`src/rtl/pipe_hazard_ctrl.sv`:
```
// Stall/flush/forward scheduler for the 5-stage pipeline with a req/ack data-memory FSM.
// Optional stall/flush performance counters are enabled by defining PIPE_HAZARD_PERF_EN.
module pipe_hazard_ctrl #(
  parameter int MEM_TIMEOUT = 16,
  parameter int CNT_W       = 32
) (
  input  logic       clk,
  input  logic       reset,
  input  logic [4:0] rs1D,
  input  logic [4:0] rs2D,
  input  logic [4:0] rs1E,
  input  logic [4:0] rs2E,
  input  logic [4:0] rdE,
  input  logic       resultsrcE0,
  input  logic       pcsrcE,
  input  logic [4:0] rdM,
  input  logic       regwriteM,
  input  logic       memreqM,
  input  logic       memackM,
  input  logic [4:0] rdW,
  input  logic       regwriteW,
  output logic [1:0] forwardAE,
  output logic [1:0] forwardBE,
  output logic       stallF,
  output logic       stallD,
  output logic       stallE,
  output logic       stallM,
  output logic       flushD,
  output logic       flushE,
  output logic       flushW,
  output logic       dmem_req,
  output logic       mem_err
`ifdef PIPE_HAZARD_PERF_EN
  ,
  output logic [CNT_W-1:0] stall_cnt,
  output logic [CNT_W-1:0] flush_cnt
`endif
);

  localparam logic [0:0] IDLE = 1'b0;
  localparam logic [0:0] WAIT = 1'b1;

  localparam int WAIT_W    = (MEM_TIMEOUT > 2) ? $clog2(MEM_TIMEOUT) : 1;
  localparam int TO_LAST_I = (MEM_TIMEOUT > 0) ? (MEM_TIMEOUT - 1) : 0;
  localparam logic [WAIT_W-1:0] TO_LAST = WAIT_W'(TO_LAST_I);

  logic [0:0]        state;
  logic [WAIT_W-1:0] wait_cnt;
  logic              req_raw;
  logic              memstall;
  logic              lwstall;
  logic              timeout_hit;

  // M has priority over W; x0 is never forwarded.
  function automatic logic [1:0] fwd_sel(input logic [4:0] rs);
    if (regwriteM && (rdM == rs) && (rs != 5'd0))
      return 2'b10;
    else if (regwriteW && (rdW == rs) && (rs != 5'd0))
      return 2'b01;
    else
      return 2'b00;
  endfunction

  always_comb begin
    forwardAE = fwd_sel(rs1E);
    forwardBE = fwd_sel(rs2E);
  end

  always_comb begin
    req_raw     = ((state == IDLE) && memreqM) || (state == WAIT);
    memstall    = req_raw && !memackM;
    lwstall     = resultsrcE0 && (rdE != 5'd0) && ((rdE == rs1D) || (rdE == rs2D));
    timeout_hit = (MEM_TIMEOUT > 0) && (state == WAIT) && !memackM && (wait_cnt == TO_LAST);
  end

  // A memory stall freezes E, so a pending branch or load-use waits until release.
  always_comb begin
    stallF   = 1'b0;
    stallD   = 1'b0;
    stallE   = 1'b0;
    stallM   = 1'b0;
    flushD   = 1'b0;
    flushE   = 1'b0;
    flushW   = 1'b0;
    dmem_req = 1'b0;
    if (!reset) begin
      dmem_req = req_raw;
      if (memstall) begin
        stallF = 1'b1;
        stallD = 1'b1;
        stallE = 1'b1;
        stallM = 1'b1;
        flushW = 1'b1;
      end else if (pcsrcE) begin
        flushD = 1'b1;
        flushE = 1'b1;
      end else if (lwstall) begin
        stallF = 1'b1;
        stallD = 1'b1;
        flushE = 1'b1;
      end
    end
  end

  always_ff @(posedge clk) begin
    if (reset) begin
      state    <= IDLE;
      wait_cnt <= '0;
      mem_err  <= 1'b0;
    end else begin
      case (state)
        IDLE: begin
          if (memreqM && !memackM) begin
            state    <= WAIT;
            wait_cnt <= '0;
          end
        end
        WAIT: begin
          if (memackM) begin
            state <= IDLE;
          end else if (timeout_hit) begin
            state   <= IDLE;
            mem_err <= 1'b1;
          end else begin
            wait_cnt <= wait_cnt + 1'b1;
          end
        end
        default: state <= IDLE;
      endcase
    end
  end

`ifdef PIPE_HAZARD_PERF_EN
  always_ff @(posedge clk) begin
    if (reset) begin
      stall_cnt <= '0;
      flush_cnt <= '0;
    end else begin
      if (stallF) stall_cnt <= stall_cnt + 1'b1;
      if (flushE) flush_cnt <= flush_cnt + 1'b1;
    end
  end
`endif

endmodule

```
`config.mk`:
```
export PLATFORM = ihp-sg13g2
export DESIGN_NAME = pipe_hazard_ctrl
export DESIGN_NICKNAME = d
export VERILOG_FILES = /design/src/rtl/pipe_hazard_ctrl.sv
export SDC_FILE = /design/constraint.sdc
export NUM_CORES = 1
export LEC_CHECK = 0
export CORE_AREA = 22 22 85 88
export CTS_CLUSTER_SIZE = 7
export DETAILED_ROUTE_END_ITERATION = 6
export DIE_AREA = 0 0 107 110
export DONT_BUFFER_PORTS = 1
export PLACE_DENSITY_LB_ADDON = 0.3
export SETUP_SLACK_MARGIN = 0.02
export SLEW_MARGIN = 20
export SYNTH_ARGS = -nofsm -noshare
export SYNTH_HDL_FRONTEND = slang
export SYNTH_SLANG_ARGS = --single-unit
export TNS_END_PERCENT = 50
```
`constraint.sdc`:
```
create_clock -name clk -period 0.9 [get_ports clk]
set_input_delay 0.135 -clock clk [delete_from_list [all_inputs] [get_ports clk]]
set_output_delay 0.135 -clock clk [all_outputs]
set_load 0.02 [all_outputs]
```
==> flow_metrics.tcl, run 1 <==
set metrics [dict create \
    synth-seq-cells 6 \
    vias 756 \
    diodes 0 \
    cp_slowest_cell "dfrbpq_2" \
    wl_metal4_um 106 \
    die_h_um 110 \
    cts_hold_repair.buffers 0 \
    setup_violations 8 \
    dpl_worst_slack_ps 19.6 \
    start_util_pct 34.5 \
    hp-class "in -> reg" \
    cts.sinks 6 \
    timing.final.max_slew_violations 0 \
    critPathArrivalTime_ps 830 \
    wl_metal3_um 1510 \
    fanout_violations 0 \
    fin_area_um2 1650 \
    h-tree-depth 1 \
    p_leak_nw 154 \
    dr.pass1.iters 4 \
    rsz0062_at_grt "true" \
    gp_congestion 0.591 \
    drt_iter0_markers 51 \
    grt_pass1_wl_um 5260 \
    crit_family "simple AND/OR/NAND/NOR gates" \
    wl_metal2_um 2100 \
    synth_comb_area_leader "simple AND/OR/NAND/NOR gates" \
    hold_viol_final 0 \
    period_share_pct 107 \
    port_buffers 0 \
    ys_seq_area_share_pct 21.1 \
    grt.total_usage_pct 4.32 \
    period_minus_slack_ps 966 \
    path_clk_slew_ps 50 \
    final_net_count 171 \
    io_pins 56 \
    cpPeakStageDelay_ps 200 \
    yosys.area_share.simple_pct 33.3 \
    cts_tree "built" \
    hpwl_um 3160 \
    areaGrowthSynthToFinish_pct 18.1 \
    slew_headroom_pct 90.3 \
    tightest_slew_ps 242 \
    cp-end-kind "output pin" \
    worst-path-buf-inv 1 \
    critical_path_class "reg -> out" \
    synth_cells 102 \
    viasPerCell 6.00 \
    dpl-instance-area_um2 1540 \
    antenna_found_initial 0 \
    wl_per_cell_um 29.5 \
    combPwrFrac_pct 24.6 \
    grt_max_degree 10 \
    synth_compound_area_share_pct 9.36 \
    clockRootBuffer "buf_2" \
    wl_um 3720 \
    fmax_mhz 1040 \
    drive_above_1_share_pct 23.0 \
    syn_area_per_cell_um2 13.7 \
    dieArea_um2 11800 \
    internal_power_uw 517 \
    grt.overflow.total 0 \
    skew_ps 8.59 \
    chipWidth_um 107 \
    cp_cell_sequence "nor2_2 -> nor2_2 -> or3_1 -> o21ai_1 -> buf_2" \
    grt_pass1_vias 728 \
    worst_slack_ps -66.1 \
    cp_data_required_time_ps 760 \
    cp_max_fo 4 \
    cp_common_cell "nor2_2" \
    seqPwrFrac_pct 55.4 \
    clock_latency_ps 150 \
    cts_max_path_buffers 2 \
    drv_cap 0 \
    outcome "complete, but fails checks" \
    powerDensity_nw_per_um2 401 \
    synth_mux_area_share_pct 0 \
    p_sw_uw 143 \
    cts_buffers 3 \
    synth.distinct_cells 26 \
    finalNonFillerCells 126 \
    antenna_left 0 \
    num_tap_cells 0 \
    switching_share_pct 21.7 \
    violations "setup timing" \
    syn_area_um2 1400 \
    yosys.area_share.xor_xnor_pct 31.2 \
    crit_path_start_kind "flop" \
    yosysWarningCount 1 \
    row_count 17 \
    clockPowerShare_pct 20.0 \
    dp.cells 117 \
    ir_worst_vdd_mv 1.47 \
    core_um2 4040 \
    drc_errors 0 \
]
[cells in the mapped netlist]
cell type	count	area, um^2
and2_1	2	18.1
nand3_1	1	9.07
buf_1	3	21.8
buf_2	1	9.07
nand2b_1	3	27.2
nor2_1	7	50.8
nand4_1	4	43.5
tiehi	1	7.26
o21ai_1	3	27.2
or4_1	1	14.5
or3_1	2	25.4
xnor2_1	16	232
xor2_1	14	203
nor4_2	6	131
inv_1	6	32.7
nor2b_1	1	9.07
a22oi_1	1	10.8
nor2b_2	2	25.4
a221oi_1	2	29.0
a21oi_1	7	63.5
dfrbpq_1	6	294
nor2_2	1	10.9
nand2_1	7	50.8
nor3_1	3	27.2
and3_1	1	12.7
or2_1	1	9.07
[metal layers]
layer / vias up / GRT usage (%) / part of all wire (%)
Metal1: 390 / - / -
Metal2: 347 / 11.7 / 57
Metal3: 19 / 6.21 / 41
Metal4: 0 / 0 / 2.9
Metal5: - / 0 / 0
[state kept, by name (all words and copies together), names as in the netlist]
register and count:
wait_cnt 4, mem_err 1, state 1
[cells in the final DEF (no fill, tap or decap), types with 3 or more instances in the layout]
cell type	instances
xnor2_1	16
xor2_1	14
buf_1	12
buf_2	9
nor4_2	6
tiehi	6
nand2_1	5
nor2_1	5
a21oi_1	5
dfrbpq_1	5
nand4_1	4
inv_1	4
nor2_2	3
nor3_1	3
o21ai_1	3
nand2b_1	3
[logic make-up after synthesis]
family | Yosys count
compound gates | 13
xor+xnor | 30
buf+inv | 10
flops | 6
other cells | 1
simple gates | 42
[per-stage QoR]
stage / hold WS [ps] / TNS [ps] / utilization [%] / power (mW)
after floorplan: 268 / -55.2 / - / 0.493
after global placement: 197 / 0 / 38.2 / 0.515
after detailed placement: 197 / 0 / 38.2 / 0.520
after CTS: 32.1 / -99.9 / 39.3 / 0.655
after global routing: 25.5 / -808 / 40.8 / 0.691
final: 33.4 / -348 / 40.8 / 0.660
[worst paths after layout]
kind          startpoint          end  slack (ps)  cells after the start
min                reset      mem_err          30                      1
max                state       flushE         -70                      5
max reg2reg        state  wait_cnt[1]         -70                      6
min reg2reg  wait_cnt[3]  wait_cnt[3]         300                      2
[area by class of cell]
class / count / area (um^2)
Fill cell: 267 / 2390
Multi-Input combinational cell: 85 / 1060
Sequential cell: 6 / 296
Timing Repair Buffer: 20 / 189
Tie cell: 6 / 43.5
Inverter: 6 / 36.3
Clock buffer: 3 / 27.2
[worst register-to-register path: cells and delay by family, from the launching register on]
kind	cells	stage delay, ps
and+or+nand+nor	1	140
AOI/OAI and AO/OA	2	290
DFF	1	210
buffers and inverters	3	200
[power groups by stage]
stage / combinational (mW) / clock (mW) / sequential, mW
after global placement: 0.146 / 0 / 0.369
after global routing: 0.179 / 0.147 / 0.365
after CTS: 0.154 / 0.135 / 0.366
final: 0.162 / 0.132 / 0.366
after floorplan: 0.123 / 0 / 0.370
after detailed placement: 0.150 / 0 / 0.370
[repair_timing]
item                       in CTS  in global routing
cloned                          0                  0
pin swaps                       1                  9
gates resized for setup         4                  7
hold endpoints to repair        0                  0
setup buffers                   1                  5
setup endpoints to repair      10                 13
(Power assumes the default switching activity.)
==> inputs of run 2 (changes only) <==
--- a/config.mk
+++ b/config.mk
@@ -5,10 +5,10 @@
 export SDC_FILE = /design/constraint.sdc
 export NUM_CORES = 1
 export LEC_CHECK = 0
-export CORE_AREA = 22 22 85 88
+export CORE_MARGIN = 22
+export CORE_UTILIZATION = 36
 export CTS_CLUSTER_SIZE = 7
 export DETAILED_ROUTE_END_ITERATION = 6
-export DIE_AREA = 0 0 107 110
 export DONT_BUFFER_PORTS = 1
 export PLACE_DENSITY_LB_ADDON = 0.3
 export SETUP_SLACK_MARGIN = 0.02
==> run 2 against run 1 <==
The flow still finishes with violations (setup timing). Cell area is 0.88% lower. Via count decreased by 0.79%. Final cell count shrank 2.4%. Core utilization grew 2.8 points. Highest routed layer unchanged.
==> flow_metrics.tcl, run 2 (synthesized netlist as in run 1, its figures left out) <==
set metrics [dict create \
    largest_register_ffs 4 \
    outcome "complete, but fails checks" \
    max_flop_register "wait_cnt" \
    cp_data_required_time_ps 760 \
    num_tap_cells 0 \
    hpwl_um 3130 \
    skew_ps 2.10 \
    port_buffers 0 \
    worst-path-buf-inv 1 \
    cts_max_path_buffers 2 \
    drv_cap 0 \
    grt.total_usage_pct 4.50 \
    antenna_found_initial 0 \
    clockRootBuffer "buf_2" \
    critPathArrivalTime_ps 810 \
    wl_um 3740 \
    p_leak_nw 140 \
    io_pins 56 \
    cp_slowest_cell "dfrbpq_2" \
    reg.largest.list "wait_cnt: 4 flops, mem_err: 1 flops, state: 1 flops" \
    diodes 0 \
    worst_slack_ps -45.2 \
    grt_pass1_vias 768 \
    tightest_slew_ps 227 \
    cp-end-kind "output pin" \
    period_minus_slack_ps 945 \
    cts_buffers 3 \
    cp_cell_sequence "nor2_2 -> nor2_2 -> or3_1 -> o21ai_1 -> buf_2" \
    crit_family "simple AND/OR/NAND/NOR gates" \
    final_cell_mix "xnor2_1 (16), xor2_1 (14), buf_1 (9)" \
    hold_viol_final 0 \
    antenna_left 0 \
    cp_max_fo 4 \
    mostFrequentLayoutCell "xnor2_1" \
    period_share_pct 105 \
    fanout_violations 0 \
    setup_violations 4 \
    viasPerCell 6.10 \
    critical_path_class "reg -> out" \
    hp-class "in -> reg" \
    die_h_um 106 \
    fmax_mhz 1060 \
    ir_worst_vdd_mv 6.87 \
    crit_path_start_kind "flop" \
    start_util_pct 37.3 \
    finalPower_uw 657 \
    rsz0062_at_grt "true" \
    final_net_count 168 \
    cp_common_cell "nor2_2" \
    drc_errors 0 \
    grt_max_degree 10 \
    drt_iter0_markers 36 \
    gp_congestion 0.564 \
    clock_latency_ps 140 \
    core_um2 3740 \
    grt_pass1_wl_um 5280 \
    chipWidth_um 106 \
    row_count 16 \
    grt.overflow.total 0 \
    powerDensity_nw_per_um2 402 \
    fin_setup_tns_ps -84.7 \
    dieArea_um2 11300 \
    cts_tree "built" \
    dp.cells 115 \
    timing.final.max_slew_violations 0 \
    fillers 230 \
    h-tree-depth 1 \
    path_clk_slew_ps 40 \
    violations "setup timing" \
    vias 750 \
    areaGrowthSynthToFinish_pct 17.0 \
    cts.sinks 6 \
    cpPeakStageDelay_ps 200 \
    drive_above_1_share_pct 22.0 \
    wl_per_cell_um 30.4 \
    slew_headroom_pct 91.0 \
    dr.pass1.iters 4 \
    finalNonFillerCells 123 \
]
[run 2: cell type report]
cell class / count / area, um^2 / area share [%]
timing repair buffer: 17 / 181 / 11.1
clock buffer: 3 / 27.2 / 1.67
multi-input combinational: 85 / 1050 / 64.3
tie: 6 / 43.5 / 2.67
inverter: 6 / 34.5 / 2.11
sequential: 6 / 296 / 18.1
[run 2: through the flow]
stage	utilization [%]	hold slack [ps]	instance area (um^2)	setup slack, ps
finish	43.6	40.4	1630	-45.2
global route	43.6	45.9	1630	-102
CTS	42.8	42.5	1600	-34.8
detailed placement	40.8	196	1530	-3.20
global placement	40.8	195	1530	26.0
floorplan	-	268	1440	-55.2
[run 2: routing by layer]
layer	track usage [%]	vias to the layer above	wire (um)
Metal5	0	-	0
Metal1	-	385	-
Metal2	12.6	342	2280
Metal3	6.25	23	1330
Metal4	0	0	128
[run 2: what timing repair did]
item	in CTS	in global routing
pin swaps	8	5
hold buffers	0	0
setup buffers	5	0
gates resized for setup	3	7
setup endpoints to repair	9	14
[run 2: where the power goes]
group	total (mW)	switching, mW	internal (mW)
Sequential	0.366	0.00181	0.364
Clock	0.125	0.0597	0.0654
Combinational	0.165	0.0763	0.0891
Total	0.657	0.138	0.519
[run 2: worst paths after layout]
| path | from | slack, ps | cells past startpoint | to |
|---|---|---|---|---|
| hold / removal | reset | 40 | 1 | wait_cnt[1] |
| setup / recovery | state | -50 | 5 | flushE |
| hold reg to reg | wait_cnt[3] | 320 | 2 | wait_cnt[3] |
| setup reg to reg | state | -10 | 6 | wait_cnt[2] |
==> inputs of run 3 (changes only) <==
--- a/config.mk
+++ b/config.mk
@@ -5,6 +5,7 @@
 export SDC_FILE = /design/constraint.sdc
 export NUM_CORES = 1
 export LEC_CHECK = 0
+export ABC_AREA = 1
 export CORE_MARGIN = 22
 export CORE_UTILIZATION = 36
 export CTS_CLUSTER_SIZE = 7
==> run 3 against run 2 <==
The run now ends clean. Maximum frequency increased by 7.6%. Clock power is essentially flat. Register-to-register slack gained 70 ps. Power is essentially flat. Final cell count rose by 24%. Synthesized area increased by 3.9%. Non-clock buffer count stayed put. Wire length down 0.35%. Sequential share of layout area shrank 0.37 points. Setup slack gained 66 ps. Sequential power about the same. Sequential cell count unchanged. Critical endpoint is now stallD. Largest cell class unchanged. Largest power group unchanged.
==> flow_metrics.tcl, run 3 <==
set metrics [dict create \
    largest_register_ffs 4 \
    clockRootBuffer "buf_2" \
    wl_per_cell_um 24.5 \
    skew_ps 2.20 \
    yosysWarningCount 1 \
    synth-main-ff-cell "dfrbpq_1" \
    antenna_left 0 \
    row_count 16 \
    cts_max_path_buffers 2 \
    period_share_pct 97.6 \
    grt.overflow.total 0 \
    viasPerCell 5.55 \
    cts_tree "built" \
    final_util_pct 44.0 \
    tightest_slew_ps 262 \
    hold_viol_final 0 \
    synth.most_common_cell "nand2_1" \
    antenna_found_initial 0 \
    synthTopCellsByArea "dfrbpq_1 (20%), nand2_1 (12%), xnor2_1 (11%)" \
    path_clk_slew_ps 40 \
    drt_iter0_markers 25 \
    p_sw_uw 151 \
    p_leak_nw 141 \
    clock_latency_ps 150 \
    internal_power_uw 506 \
    synth.distinct_cells 24 \
    clockPowerShare_pct 19.4 \
    h-tree-depth 1 \
    dr.pass1.iters 4 \
    wl_um 3730 \
    gp_congestion 0.602 \
    mostFrequentLayoutCell "nand2_1" \
    fmax_mhz 1140 \
    final_cell_mix "nand2_1 (20), inv_1 (15), buf_1 (14)" \
    netlist.area_leader.share_pct 20.3 \
    core_um2 3830 \
    r2r-start "state" \
    drv_cap 0 \
    diodes 0 \
    whs_ps 41.3 \
    fin_area_um2 1690 \
    areaGrowthSynthToFinish_pct 16.4 \
    slew_headroom_pct 89.5 \
    drive_above_1_share_pct 19.1 \
    seqPwrFrac_pct 56.0 \
    yosys.area_share.simple_pct 39.7 \
    yosys.area_share.xor_xnor_pct 20.0 \
    synth_mux_area_share_pct 0 \
    critical_path_class "reg -> out" \
    crit_path_start_kind "flop" \
    whs_endpoint "mem_err" \
    r2r_end "wait_cnt[0]" \
    cp_max_fo 3 \
    whs_path_depth 1 \
    cts.sinks 6 \
    rrSetupSlack_ps 60 \
    critPathLaunch "state" \
    hp-class "in -> reg" \
    reg.largest.list "wait_cnt: 4 flops, mem_err: 1 flops, state: 1 flops" \
    rsz0062_at_grt "true" \
    hold_start "reset" \
    hpwl_um 3290 \
    synth_compound_area_share_pct 10.0 \
    drc_errors 0 \
    critPathArrivalTime_ps 740 \
    io_pins 56 \
    synth-seq-cells 6 \
    grt_pass1_vias 901 \
    cp-end-kind "output pin" \
    combPwrFrac_pct 24.7 \
    outcome "completed" \
    synthTopCellsByCount "nand2_1 (23), inv_1 (18), nor2_1 (16)" \
    grt_max_degree 8 \
    vias 844 \
    period_minus_slack_ps 879 \
    timing.final.max_slew_violations 0 \
    start_util_pct 37.8 \
    ir_worst_vdd_mv 2.33 \
    fin_setup_tns_ps 0 \
    grt_pass1_wl_um 5860 \
    synth_cells 130 \
    cts_buffers 3 \
    grt.total_usage_pct 4.86 \
    syn_area_per_cell_um2 11.2 \
    syn_area_um2 1450 \
    cp_data_required_time_ps 760 \
    dieArea_um2 11500 \
    die_h_um 107 \
    fanout_violations 0 \
    setup_violations 0 \
    final_net_count 197 \
    chipWidth_um 107 \
    switching_share_pct 23.0 \
    powerDensity_nw_per_um2 389 \
    rr_worst_depth 7 \
    yosys.area.top_type "dfrbpq_1" \
    port_buffers 0 \
    synth_comb_area_leader "simple AND/OR/NAND/NOR gates" \
    num_tap_cells 0 \
    dpl-instance-area_um2 1550 \
    ys_seq_area_share_pct 20.3 \
    max_flop_register "wait_cnt" \
]
run 3: cell count changes in the layout (fill, tap and decap cells not counted), sizes merged, moves of 2 or more:
cell,previous run,this run
a21oi,7,9
a221oi,2,0
and2,2,0
inv,6,20
nand2,7,25
nand3,1,6
nand4,4,2
nor2,8,17
nor2b,3,1
nor3,3,7
nor4,6,4
or3,2,0
xnor2,16,11
xor2,14,9
run 3: critical path, cell delays in order (launching register included):
cell	delay [ps]
dfrbpq_2	200
inv_4	30
a21oi_2	90
inv_2	50
nor2_2	90
inv_2	50
nand2_2	90
run 3: final cells by class:
cell class              instances  area [um^2]
clock buffers                   3         27.2
fillers                       245         2140
inverters                      20          125
multi-input cells             100         1040
tie cells                       6         43.5
repair buffers                 17          154
flip-flops and latches          6          299
run 3: per-layer routing:
metal / routed length [um] / global-route usage (%)
Metal5: 2 / 0
Metal4: 62 / 0.0438
Metal3: 1680 / 7.54
Metal2: 1990 / 12.5
run 3: timing repair:
item                                    4_1_cts  5_1_grt
resized for setup                             7        4
setup buffers                                 7        4
pin swaps                                     3        7
hold buffers                                  0        0
endpoints found under the setup margin        7       10
cloned                                        0        0
run 3: cell families (layout without fill, tap and decap cells):
logic type,Yosys count,after routing
simple gates,65,65
buf+inv,23,40
xor+xnor,20,20
compound gates,15,15
flops,6,6
other cells,1,6
run 3: power groups by stage:
stage	sequential [mW]	clock (mW)	combinational, mW
finish	0.368	0.127	0.162
global route	0.367	0.149	0.183
CTS	0.366	0.133	0.160
detailed placement	0.370	0	0.151
global placement	0.370	0	0.146
floorplan	0.370	0	0.130
run 3: worst max path at each step:
| stage | endpoint | slack, ps | cells after the start |
|---|---|---|---|
| finish | stallD | 20 | 6 |
| detailed placement | forwardAE[0] | 40 | 6 |
| global route | stallF | -50 | 6 |
| CTS | stallD | 20 | 6 |
| global placement | forwardBE[0] | 90 | 7 |
| floorplan | stallF | 20 | 7 |
run 3: stage by stage:
stage | total power [mW] | setup slack (ps) | cells
after floorplan | 0.500 | 22.3 | 135
after detailed placement | 0.521 | 42.0 | 139
final | 0.657 | 21.2 | 152
after CTS | 0.660 | 21.4 | 149
after global placement | 0.516 | 94.5 | 139
after global routing | 0.699 | -47.8 | 152
